<file path="src/rtl/uart_tx_axi_if.sv">
// AXI4-Lite write/read channel bundle between a bus master and the UART transmitter.
// Latency: none, wires only.
// Backpressure: carried by the valid/ready pairs of each channel.
interface uart_tx_axi_if;
    logic        awvalid;
    logic        awready;
    logic [31:0] awaddr;
    logic        wvalid;
    logic        wready;
    logic [31:0] wdata;
    logic [3:0]  wstrb;
    logic        bvalid;
    logic        bready;
    logic [1:0]  bresp;
    logic        arvalid;
    logic        arready;
    logic [31:0] araddr;
    logic        rvalid;
    logic        rready;
    logic [31:0] rdata;
    logic [1:0]  rresp;

    modport master (
        output awvalid, awaddr, wvalid, wdata, wstrb, bready, arvalid, araddr, rready,
        input  awready, wready, bvalid, bresp, arready, rvalid, rdata, rresp
    );

    modport slave (
        input  awvalid, awaddr, wvalid, wdata, wstrb, bready, arvalid, araddr, rready,
        output awready, wready, bvalid, bresp, arready, rvalid, rdata, rresp
    );
endinterface

</file>
<file path="src/rtl/uart_tx_axi.sv">
// AXI4-Lite slave feeding a byte FIFO into a UART transmitter; 10-bit frame, or 11-bit with even parity when UART_TX_PARITY_EN is defined.
// Latency: bvalid/rvalid one cycle after the accepting handshake; a popped byte drives its START bit on the next cycle.
// Backpressure: one outstanding write and one outstanding read; writes to a full FIFO are dropped and answered with SLVERR.
module uart_tx_axi #(
    parameter int CLK_DIV    = 868,
    parameter int FIFO_DEPTH = 8
) (
    input  logic         aclk,
    input  logic         aresetn,
    uart_tx_axi_if.slave axi,
    output logic         tx
);
    localparam int               PTR_W       = $clog2(FIFO_DEPTH);
    localparam logic [15:0]      BAUD_LOAD   = 16'(CLK_DIV - 1);
    localparam logic [PTR_W:0]   CNT_FULL    = (PTR_W + 1)'(FIFO_DEPTH);
    localparam logic [PTR_W:0]   CNT_ONE     = (PTR_W + 1)'(1);
    localparam logic [PTR_W-1:0] PTR_ONE     = (PTR_W)'(1);
    localparam logic [1:0]       RESP_OKAY   = 2'b00;
    localparam logic [1:0]       RESP_SLVERR = 2'b10;

    typedef enum logic [2:0] {
        ST_IDLE,
        ST_START,
        ST_DATA,
`ifdef UART_TX_PARITY_EN
        ST_PARITY,
`endif
        ST_STOP
    } state_t;

    state_t           state_q, state_d;
    logic             pop;
    logic             bit_end;
    logic [15:0]      baud_cnt;
    logic [2:0]       bit_idx;
    logic [7:0]       shreg;
`ifdef UART_TX_PARITY_EN
    logic             par_q;
`endif

    logic [7:0]       fifo_mem [FIFO_DEPTH];
    logic [PTR_W-1:0] wr_ptr, rd_ptr;
    logic [PTR_W:0]   fifo_cnt;
    logic             fifo_full, fifo_empty, push;
    logic [7:0]       pop_byte;
    logic [31:0]      cnt_ext;
    logic [31:0]      status;

    logic             aw_rdy_q, bvalid_q, ar_rdy_q, rvalid_q;
    logic [1:0]       bresp_q, rresp_q;
    logic [31:0]      rdata_q;
    logic             wr_fire, rd_fire, wr_is_txdata, rd_is_status;
    logic [1:0]       wr_resp;

    assign fifo_full    = (fifo_cnt == CNT_FULL);
    assign fifo_empty   = (fifo_cnt == '0);
    assign pop_byte     = fifo_mem[rd_ptr];
    assign cnt_ext      = 32'(fifo_cnt);
    assign status       = {16'h0000, cnt_ext[7:0], 5'b00000, (state_q != ST_IDLE), fifo_empty, fifo_full};

    assign wr_fire      = aw_rdy_q & axi.awvalid & axi.wvalid;
    assign rd_fire      = ar_rdy_q & axi.arvalid;
    assign wr_is_txdata = (axi.awaddr[3:0] == 4'h0);
    assign rd_is_status = (axi.araddr[3:0] == 4'h4);
    // Fullness is taken from the current count, so a pop in the same cycle cannot rescue a write.
    assign push         = wr_fire & wr_is_txdata & axi.wstrb[0] & ~fifo_full;
    assign wr_resp      = (!wr_is_txdata || (axi.wstrb[0] && fifo_full)) ? RESP_SLVERR : RESP_OKAY;
    assign bit_end      = (baud_cnt == 16'd0);

    assign axi.awready  = aw_rdy_q;
    assign axi.wready   = aw_rdy_q;
    assign axi.bvalid   = bvalid_q;
    assign axi.bresp    = bresp_q;
    assign axi.arready  = ar_rdy_q;
    assign axi.rvalid   = rvalid_q;
    assign axi.rdata    = rdata_q;
    assign axi.rresp    = rresp_q;

    logic unused_bits;
    assign unused_bits = &{1'b0, axi.awaddr[31:4], axi.wdata[31:8], axi.wstrb[3:1],
                           axi.araddr[31:4], cnt_ext[31:8]};

    // Write channel: one-cycle joint AW/W accept, then hold the response until bready.
    always_ff @(posedge aclk or negedge aresetn) begin
        if (!aresetn) begin
            aw_rdy_q <= 1'b0;
            bvalid_q <= 1'b0;
            bresp_q  <= 2'b00;
        end else begin
            aw_rdy_q <= axi.awvalid & axi.wvalid & ~bvalid_q & ~aw_rdy_q;
            if (wr_fire) begin
                bvalid_q <= 1'b1;
                bresp_q  <= wr_resp;
            end else if (bvalid_q && axi.bready) begin
                bvalid_q <= 1'b0;
            end
        end
    end

    // Read channel: one-cycle AR accept, then hold rdata/rresp until rready.
    always_ff @(posedge aclk or negedge aresetn) begin
        if (!aresetn) begin
            ar_rdy_q <= 1'b0;
            rvalid_q <= 1'b0;
            rdata_q  <= 32'h0;
            rresp_q  <= 2'b00;
        end else begin
            ar_rdy_q <= axi.arvalid & ~rvalid_q & ~ar_rdy_q;
            if (rd_fire) begin
                rvalid_q <= 1'b1;
                rdata_q  <= rd_is_status ? status : 32'h0;
                rresp_q  <= rd_is_status ? RESP_OKAY : RESP_SLVERR;
            end else if (rvalid_q && axi.rready) begin
                rvalid_q <= 1'b0;
            end
        end
    end

    // FIFO storage: data only, pointers and count carry the valid state.
    always_ff @(posedge aclk) begin
        if (push) begin
            fifo_mem[wr_ptr] <= axi.wdata[7:0];
        end
    end

    // FIFO pointers and occupancy; pointers wrap naturally at the power-of-two depth.
    always_ff @(posedge aclk or negedge aresetn) begin
        if (!aresetn) begin
            wr_ptr   <= '0;
            rd_ptr   <= '0;
            fifo_cnt <= '0;
        end else begin
            if (push) wr_ptr <= wr_ptr + PTR_ONE;
            if (pop)  rd_ptr <= rd_ptr + PTR_ONE;
            case ({push, pop})
                2'b10:   fifo_cnt <= fifo_cnt + CNT_ONE;
                2'b01:   fifo_cnt <= fifo_cnt - CNT_ONE;
                default: fifo_cnt <= fifo_cnt;
            endcase
        end
    end

    // Serializer state register.
    always_ff @(posedge aclk or negedge aresetn) begin
        if (!aresetn) state_q <= ST_IDLE;
        else          state_q <= state_d;
    end

    // Serializer next state, FIFO pop and line level; tx follows the state so reset raises it at once.
    always_comb begin
        state_d = state_q;
        pop     = 1'b0;
        tx      = 1'b1;
        case (state_q)
            ST_IDLE: begin
                if (!fifo_empty) begin
                    pop     = 1'b1;
                    state_d = ST_START;
                end
            end
            ST_START: begin
                tx = 1'b0;
                if (bit_end) state_d = ST_DATA;
            end
            ST_DATA: begin
                tx = shreg[0];
                if (bit_end && bit_idx == 3'd7) begin
`ifdef UART_TX_PARITY_EN
                    state_d = ST_PARITY;
`else
                    state_d = ST_STOP;
`endif
                end
            end
`ifdef UART_TX_PARITY_EN
            ST_PARITY: begin
                tx = par_q;
                if (bit_end) state_d = ST_STOP;
            end
`endif
            ST_STOP: begin
                if (bit_end) begin
                    if (!fifo_empty) begin
                        pop     = 1'b1;
                        state_d = ST_START;
                    end else begin
                        state_d = ST_IDLE;
                    end
                end
            end
            default: state_d = ST_IDLE;
        endcase
    end

    // Bit timer and shifter: a pop loads a fresh byte and restarts the bit period.
    always_ff @(posedge aclk or negedge aresetn) begin
        if (!aresetn) begin
            baud_cnt <= 16'd0;
            bit_idx  <= 3'd0;
            shreg    <= 8'h00;
`ifdef UART_TX_PARITY_EN
            par_q    <= 1'b0;
`endif
        end else if (pop) begin
            baud_cnt <= BAUD_LOAD;
            bit_idx  <= 3'd0;
            shreg    <= pop_byte;
`ifdef UART_TX_PARITY_EN
            par_q    <= ^pop_byte;
`endif
        end else if (state_q != ST_IDLE) begin
            baud_cnt <= bit_end ? BAUD_LOAD : baud_cnt - 16'd1;
            if (state_q == ST_DATA && bit_end) begin
                shreg   <= {1'b0, shreg[7:1]};
                bit_idx <= bit_idx + 3'd1;
            end
        end
    end
endmodule

</file>
<file path="src/flat_wrapper.sv">
// flat-port wrapper written by rule: the top's interface ports become plain ports
module uart_tx_axi_flat 
#(
    parameter int CLK_DIV    = 868,
    parameter int FIFO_DEPTH = 8
)
  (aclk, aresetn, tx, axi_awvalid, axi_awaddr, axi_wvalid, axi_wdata, axi_wstrb, axi_bready, axi_arvalid, axi_araddr, axi_rready, axi_awready, axi_wready, axi_bvalid, axi_bresp, axi_arready, axi_rvalid, axi_rdata, axi_rresp);
  uart_tx_axi_if axi_i ();
  input  logic aclk;
  input  logic aresetn;
  output logic tx;
  input wire logic [$bits(axi_i.awvalid)-1:0] axi_awvalid;
  input wire logic [$bits(axi_i.awaddr)-1:0] axi_awaddr;
  input wire logic [$bits(axi_i.wvalid)-1:0] axi_wvalid;
  input wire logic [$bits(axi_i.wdata)-1:0] axi_wdata;
  input wire logic [$bits(axi_i.wstrb)-1:0] axi_wstrb;
  input wire logic [$bits(axi_i.bready)-1:0] axi_bready;
  input wire logic [$bits(axi_i.arvalid)-1:0] axi_arvalid;
  input wire logic [$bits(axi_i.araddr)-1:0] axi_araddr;
  input wire logic [$bits(axi_i.rready)-1:0] axi_rready;
  output wire logic [$bits(axi_i.awready)-1:0] axi_awready;
  output wire logic [$bits(axi_i.wready)-1:0] axi_wready;
  output wire logic [$bits(axi_i.bvalid)-1:0] axi_bvalid;
  output wire logic [$bits(axi_i.bresp)-1:0] axi_bresp;
  output wire logic [$bits(axi_i.arready)-1:0] axi_arready;
  output wire logic [$bits(axi_i.rvalid)-1:0] axi_rvalid;
  output wire logic [$bits(axi_i.rdata)-1:0] axi_rdata;
  output wire logic [$bits(axi_i.rresp)-1:0] axi_rresp;
  assign axi_i.awvalid = axi_awvalid;
  assign axi_i.awaddr = axi_awaddr;
  assign axi_i.wvalid = axi_wvalid;
  assign axi_i.wdata = axi_wdata;
  assign axi_i.wstrb = axi_wstrb;
  assign axi_i.bready = axi_bready;
  assign axi_i.arvalid = axi_arvalid;
  assign axi_i.araddr = axi_araddr;
  assign axi_i.rready = axi_rready;
  assign axi_awready = axi_i.awready;
  assign axi_wready = axi_i.wready;
  assign axi_bvalid = axi_i.bvalid;
  assign axi_bresp = axi_i.bresp;
  assign axi_arready = axi_i.arready;
  assign axi_rvalid = axi_i.rvalid;
  assign axi_rdata = axi_i.rdata;
  assign axi_rresp = axi_i.rresp;
  uart_tx_axi #(.CLK_DIV(CLK_DIV), .FIFO_DEPTH(FIFO_DEPTH)) u_core (.aclk(aclk), .aresetn(aresetn), .axi(axi_i), .tx(tx));
endmodule
</file>
<file path="config.mk">
export PLATFORM = ihp-sg13g2
export DESIGN_NAME = uart_tx_axi_flat
export DESIGN_NICKNAME = d
export VERILOG_FILES = /design/src/rtl/uart_tx_axi_if.sv /design/src/rtl/uart_tx_axi.sv /design/src/flat_wrapper.sv
export SDC_FILE = /design/constraint.sdc
export NUM_CORES = 1
export LEC_CHECK = 0
export BUFFER_PORTS_ARGS = -buffer_cell sg13g2_buf_2
export CAP_MARGIN = 40
export CORE_UTILIZATION = 27
export DETAILED_ROUTE_END_ITERATION = 10
export GPL_TIMING_DRIVEN = 0
export SYNTH_ARGS = -nofsm -noshare
export SYNTH_HDL_FRONTEND = slang
export SYNTH_SLANG_ARGS = --single-unit
</file>
<file path="constraint.sdc">
create_clock -name aclk -period 1.79 [get_ports aclk]
set_clock_uncertainty 0.05 [all_clocks]
set_input_delay 0.179 -clock aclk [delete_from_list [all_inputs] [get_ports aclk]]
set_output_delay 0.179 -clock aclk [all_outputs]
set_load 0.02 [all_outputs]
</file>
==> reports/results.ini, run 1 <==
[run_status]
status = finished, violations left
violations = fanout limit

[worst_setup_path]
reg2reg_depth = 7
arrival_ps = 1860
cp.required_ps = 1980
worstSetupPathType = flop to flop
r2r_slack_ps = 130
r2r-end = u_core.shreg[1]$_DFFE_PN0P_
crit_fanout = 8
r2r_start = u_core.rd_ptr[1]$_DFFE_PN0P_
crit_path_start_kind = flop
end_kind = flop

[global_route]
track_usage = 0.0461
grt_first_pass_wirelength_mm = 28.6
grt_max_degree = 17
antenna_found_initial = 0
first_global_vias = 4137
gr-total-overflow = 0

[final_layout]
register_area_um2 = 5680
layout.nets = 774
final-instance-count-excl-fill = 677
design_area_um2 = 13300
area_growth_pct = 28.5
utilization = 0.353
multi_input_area_um2 = 3790
num-fill-cells = 2323
layout-drive-gt1-share = 0.186
antenna_cells = 0

[placed_design]
placed_area_um2 = 11400
port_buffers = 30
place_congestion = 0.498
hpwl_mm = 12.4
place_ws_ps = -180
dp_cells = 596

[sta]
slew_violations = 0
finalCriticalPeriod_ps = 1660
maxSlewHeadroom = 0.769
drv_fanout = 1
finalHoldViolCount = 0
whs_ps = 46.8
min_period_over_period = 0.930
finalSetupTns_ps = 0
setup_viol = 0
rsz0062_at_grt = false
max_freq_mhz = 601
worst_slew_pin_slew_ps = 580
setup_ws_ps = 125

[clock_network]
cts.sinks = 116
numCtsBuffers = 49
clockBufferDepth = 3
clock_latency_ps = 360
cts-root-buf = buf_8
cts_tree = built
htreeDepth = 5
clkTransAtPathRegs_ps = 20

[floorplan]
fp.dieH_um = 231
initial_core_util = 0.275
pin_count = 149
coreArea_um2 = 37700
die_area_um2 = 53300
die_width_um = 231
taps = 0
rows = 51

[hold_path]
min_to = u_core.axi.bresp[1]$_DFFE_PN0P_
hold_path_startpoint = axi_wstrb[0]
hold_depth = 4
min_path_type = input port to flop

[logic_synthesis]
ys_ff_latch = 116
synth.area.top_cells = dfrbpq_1 55%, mux2_1 15%, mux4_1 5.9%, xnor2_1 2.5%, buf_8 2.5%
synth_area_leader_cell = dfrbpq_1
yosys_warnings = 1
synth_area_per_cell_um2 = 22.7
synth_compound_area_frac = 0.0366
syn_area_um2 = 10400
synth_top_area_share = 0.549
seq_area_frac_synth = 0.549
yosys.area_share.simple = 0.0894
synth_cell_types = 35
synth_xor_area_frac = 0.0294
synth_comb_area_leader = multiplexers
synth_ff_type = dfrbpq_1
synth_mux_area_frac = 0.210
syn_inst = 456

[routing]
first_pass_iters = 4
wl_metal2_mm = 9.72
route.metal3.wl_mm = 8.18
drc = 0
wirelength_mm = 18.0
vias_per_cell = 5.57
vias = 3769
wire_per_inst_um = 26.6
wl_metal4_um = 79
first_iter_violations = 166
ant_nets = 0

[run]
cap_violations = 0

[power]
pwr_density_cell_nw_per_um2 = 563
leakagePower_nw = 1620
power.total_mw = 7.49
peakVddDrop_uv = 16100

## layout make-up
cell class                 count  share of cell area
inverter                      18             0.00736
buffer                        67              0.0588
sequential                   116               0.427
timing repair buffer          71              0.0545
clock inverter                12             0.00491
clock buffer                  49               0.113
multi-input combinational    253               0.285
tie                           91              0.0496
## cell families (layout without fill, tap and decap cells)
kind of cell              after synthesis  count (layout)
xor gates and xnor gates               21              21
and+or+nand+nor                        92              92
muxes                                 102             102
other                                   2              91
DFF                                   116             116
buffers and inverters                  85             217
AOI/OAI and AO/OA                      38              38
## flip-flops by register name, indices dropped and copies added, names as in the netlist, 2 cells and up
signal and flops:
u_core.axi.rdata 7, u_core.baud_cnt 16, u_core.bit_idx 3, u_core.fifo_cnt 4, u_core.fifo_mem 64, u_core.rd_ptr 3
u_core.shreg 8, u_core.state_q 2, u_core.wr_ptr 3
## timing repair
action                                  in CTS  in global routing
pin swaps                                    0                  2
endpoints found under the setup margin       9                 50
setup buffers                                0                  4
endpoints found under the hold margin       69                  0
resized for setup                            3                  4
gates cloned                                 0                  0
hold buffers                                16                  0
## worst max-delay path: stages, from the launching register on
cell and delay [ps]:
dfrbpq_1 170, buf_1 120, buf_1 280, buf_1 190
buf_1 290, mux4_1 200, mux2_1 140, mux2_1 120
## worst max path at each step
stage,from,to,slack [ps],depth (start not counted)
6_report,u_core.rd_ptr[1]$_DFFE_PN0P_,u_core.shreg[1]$_DFFE_PN0P_,130,7
5_1_grt,u_core.rd_ptr[1]$_DFFE_PN0P_,u_core.shreg[1]$_DFFE_PN0P_,9,7
4_1_cts,u_core.fifo_cnt[0]$_DFFE_PN0P_,u_core.fifo_mem[7][0]$_DFFE_PP_,10,10
3_5_place_dp,u_core.rd_ptr[0]$_DFFE_PN0P_,u_core.shreg[4]$_DFFE_PN0P_,-180,7
3_3_place_gp,axi_awaddr[2],u_core.fifo_mem[5][7]$_DFFE_PP_,270,7
2_1_floorplan,u_core.axi.awready$_DFF_PN0_,u_core.fifo_mem[6][0]$_DFFE_PP_,480,7
## where the power goes
group	switching, mW	internal (mW)
clock	1.07	2.66
sequential	0.0119	3.52
combinational	0.128	0.0947
## placed cells by master, fill, tap and decap left out, types with 18 or more instances in the layout
cell	n
dfrbpq_1	116
mux2_1	86
tiehi	64
buf_1	53
buf_8	44
buf_2	44
inv_1	30
tielo	27
xnor2_1	18
## cells in the mapped netlist (10+ instances only)
master,instances
a21oi_1,10
buf_1,34
buf_4,14
buf_8,11
dfrbpq_1,116
inv_1,18
mux2_1,86
mux4_1,16
nand2_1,10
nand3_1,11
nand4_1,11
nor2_1,15
o21ai_1,16
xnor2_1,18
## per-layer routing
metal   up-vias  track usage  part of all wire
Metal5        -            0                 0
Metal4        0            0            0.0044
Metal3       16       0.0768              0.45
Metal2     1721        0.111              0.54
Metal1     2032            -                 -
(Power assumes the default switching activity.)
==> run 2, diff against run 1 <==
SETUP_SLACK_MARGIN = 0.3   (was not set)
==> reports/results.ini, run 2 (same netlist as run 1, synthesis figures left out) <==
[run_status]
status = finished, violations left
violations = fanout limit

[clock_network]
cts.sinks = 116
clock_latency_ps = 360
cts-root-buf = buf_8
cts_tree = built
htreeDepth = 5
clkTransAtPathRegs_ps = 20
numCtsBuffers = 49
clockBufferDepth = 3

[floorplan]
pin_count = 149
taps = 0
fp.dieH_um = 231
rows = 51
die_area_um2 = 53300
initial_core_util = 0.275
coreArea_um2 = 37700
die_width_um = 231

[sta]
setup_ws_ps = 337
worst_slew_pin_slew_ps = 582
min_period_over_period = 0.812
finalSetupTns_ps = 0
slew_violations = 0
max_freq_mhz = 688
rsz0062_at_grt = true
finalCriticalPeriod_ps = 1450
drv_fanout = 1
whs_ps = 43.8
setup_viol = 0
maxSlewHeadroom = 0.768
finalHoldViolCount = 0

[routing]
first_pass_iters = 4
wire_per_inst_um = 26.5
wirelength_mm = 18.4
vias_per_cell = 5.51
ant_nets = 0
drc = 0
first_iter_violations = 165
vias = 3821

[final_layout]
top_regs = u_core.fifo_mem x64, u_core.baud_cnt x16, u_core.shreg x8
layout.nets = 791
area_growth_pct = 31.8
top_register = u_core.fifo_mem
layout-drive-gt1-share = 0.203
final-instance-count-excl-fill = 694
layout_commonest_cell = dfrbpq_1
antenna_cells = 0
mostFrequentLayoutCells = 112 x dfrbpq_1, 86 x mux2_1, 64 x tiehi
utilization = 0.362
largest_register_ffs = 64

[placed_design]
dp_cells = 596
port_buffers = 30
place_congestion = 0.498
place_ws_ps = -180
hpwl_mm = 12.4

[run]
cap_violations = 0

[power]
comb_power_share = 0.030
peakVddDrop_uv = 14600
p_clk_frac = 0.498
seqPwrFrac = 0.471
switchingPower_mw = 1.22
leakagePower_nw = 1610
switching_share = 0.162
pwr_density_cell_nw_per_um2 = 550
p_int_mw = 6.28

[worst_setup_path]
reg2reg_depth = 8
path_buf_inv = 5
r2r-end = u_core.rd_ptr[2]$_DFFE_PN0P_
crit_chain = dlygate4sd3_1 -> buf_2 -> nand2_1 -> buf_1 -> buf_1 -> or4_1 -> dlygate4sd3_1 -> o21ai_1
arrival_ps = 1640
max_stage_delay_ps = 410
r2r_slack_ps = 360
end_kind = flop
worstSetupPathType = input port to flop
cp_top_family = buffers and inverters
r2r_start = u_core.baud_cnt[2]$_DFFE_PN0P_
crit_path_top_delay_cell = dlygate4sd3_1
crit_fanout = 8
crit_path_start_kind = input port
cp.required_ps = 1970

[hold_path]
min_to = u_core.axi.bresp[1]$_DFFE_PN0P_
hold_path_startpoint = axi_wstrb[0]
min_path_type = input port to flop
hold_depth = 4

[global_route]
grt_max_degree = 17
antenna_found_initial = 0
gr-total-overflow = 0
track_usage = 0.0468
first_global_vias = 4176
grt_first_pass_wirelength_mm = 29.0

==> run 2: changes by cell type in the layout (fill, tap and decap cells not counted), moves of 2 or more <==
cell / delta
buf_1: +9
buf_8: +6
dfrbpq_1: -4
dfrbpq_2: +4
buf_2: -3
buf_4: +3
buf_16: +2
nor3_1: -2
nor3_2: +2
==> run 2: power by group through the flow <==
stage          clock (mW)  combinational [mW]  sequential (mW)
2_1_floorplan           0               0.115             3.57
3_3_place_gp            0               0.189             3.56
3_5_place_dp            0               0.197             3.56
4_1_cts              3.77               0.220             3.53
5_1_grt              3.93               0.253             3.54
6_report             3.74               0.227             3.53
==> run 2: what timing repair did <==
action                                  in CTS  in global routing
hold buffers                                16                  0
endpoints found under the setup margin      94                 77
setup buffers                                7                 14
pin swaps                                   10                  8
gates cloned                                 0                  0
hold endpoints to repair                    69                  0
resized for setup                           22                 19
==> run 2: layout make-up <==
| cell class | instances | area (um^2) |
|---|---|---|
| flip-flops and latches | 116 | 5690 |
| tie cells | 91 | 660 |
| plain buffers | 67 | 816 |
| fillers | 2304 | 24000 |
| inverters | 18 | 98.0 |
| repair buffers | 88 | 1000 |
| clock inverters | 12 | 65.3 |
| multi-input cells | 253 | 3810 |
| clock buffers | 49 | 1500 |
==> run 2: worst min-delay path, stage by stage <==
cell and delay, ps:
buf_2 70, nand3_1 40, a21oi_1 60, a21o_1 70
==> run 2: layer usage <==
| metal | wire [um] | GRT usage | vias to the layer above |
|---|---|---|---|
| Metal4 | 53 | 0 | 0 |
| Metal3 | 8220 | 0.0771 | 18 |
| Metal2 | 10100 | 0.114 | 1736 |
| Metal1 | - | - | 2067 |
| Metal5 | 0 | 0 | - |
==> run 2: per-stage QoR <==
stage	total power, mW	cell area, um^2
after floorplan	3.69	11000
after global placement	3.75	11300
after detailed placement	3.76	11400
after CTS	7.52	13400
after global routing	7.72	13600
final	7.50	13600
==> run 2: worst max-delay path by stage <==
stage | startpoint | endpoint | slack, ps | cells past startpoint
floorplan | u_core.axi.awready$_DFF_PN0_ | u_core.fifo_mem[6][0]$_DFFE_PP_ | 480 | 7
global placement | axi_awaddr[2] | u_core.fifo_mem[5][7]$_DFFE_PP_ | 270 | 7
detailed placement | u_core.rd_ptr[0]$_DFFE_PN0P_ | u_core.shreg[4]$_DFFE_PN0P_ | -180 | 7
CTS | u_core.axi.awready$_DFF_PN0_ | u_core.fifo_mem[7][0]$_DFFE_PP_ | 300 | 8
global route | u_core.axi.awready$_DFF_PN0_ | u_core.fifo_mem[5][0]$_DFFE_PP_ | 260 | 8
finish | axi_arvalid | u_core.axi.rdata[0]$_DFFE_PN0P_ | 340 | 8
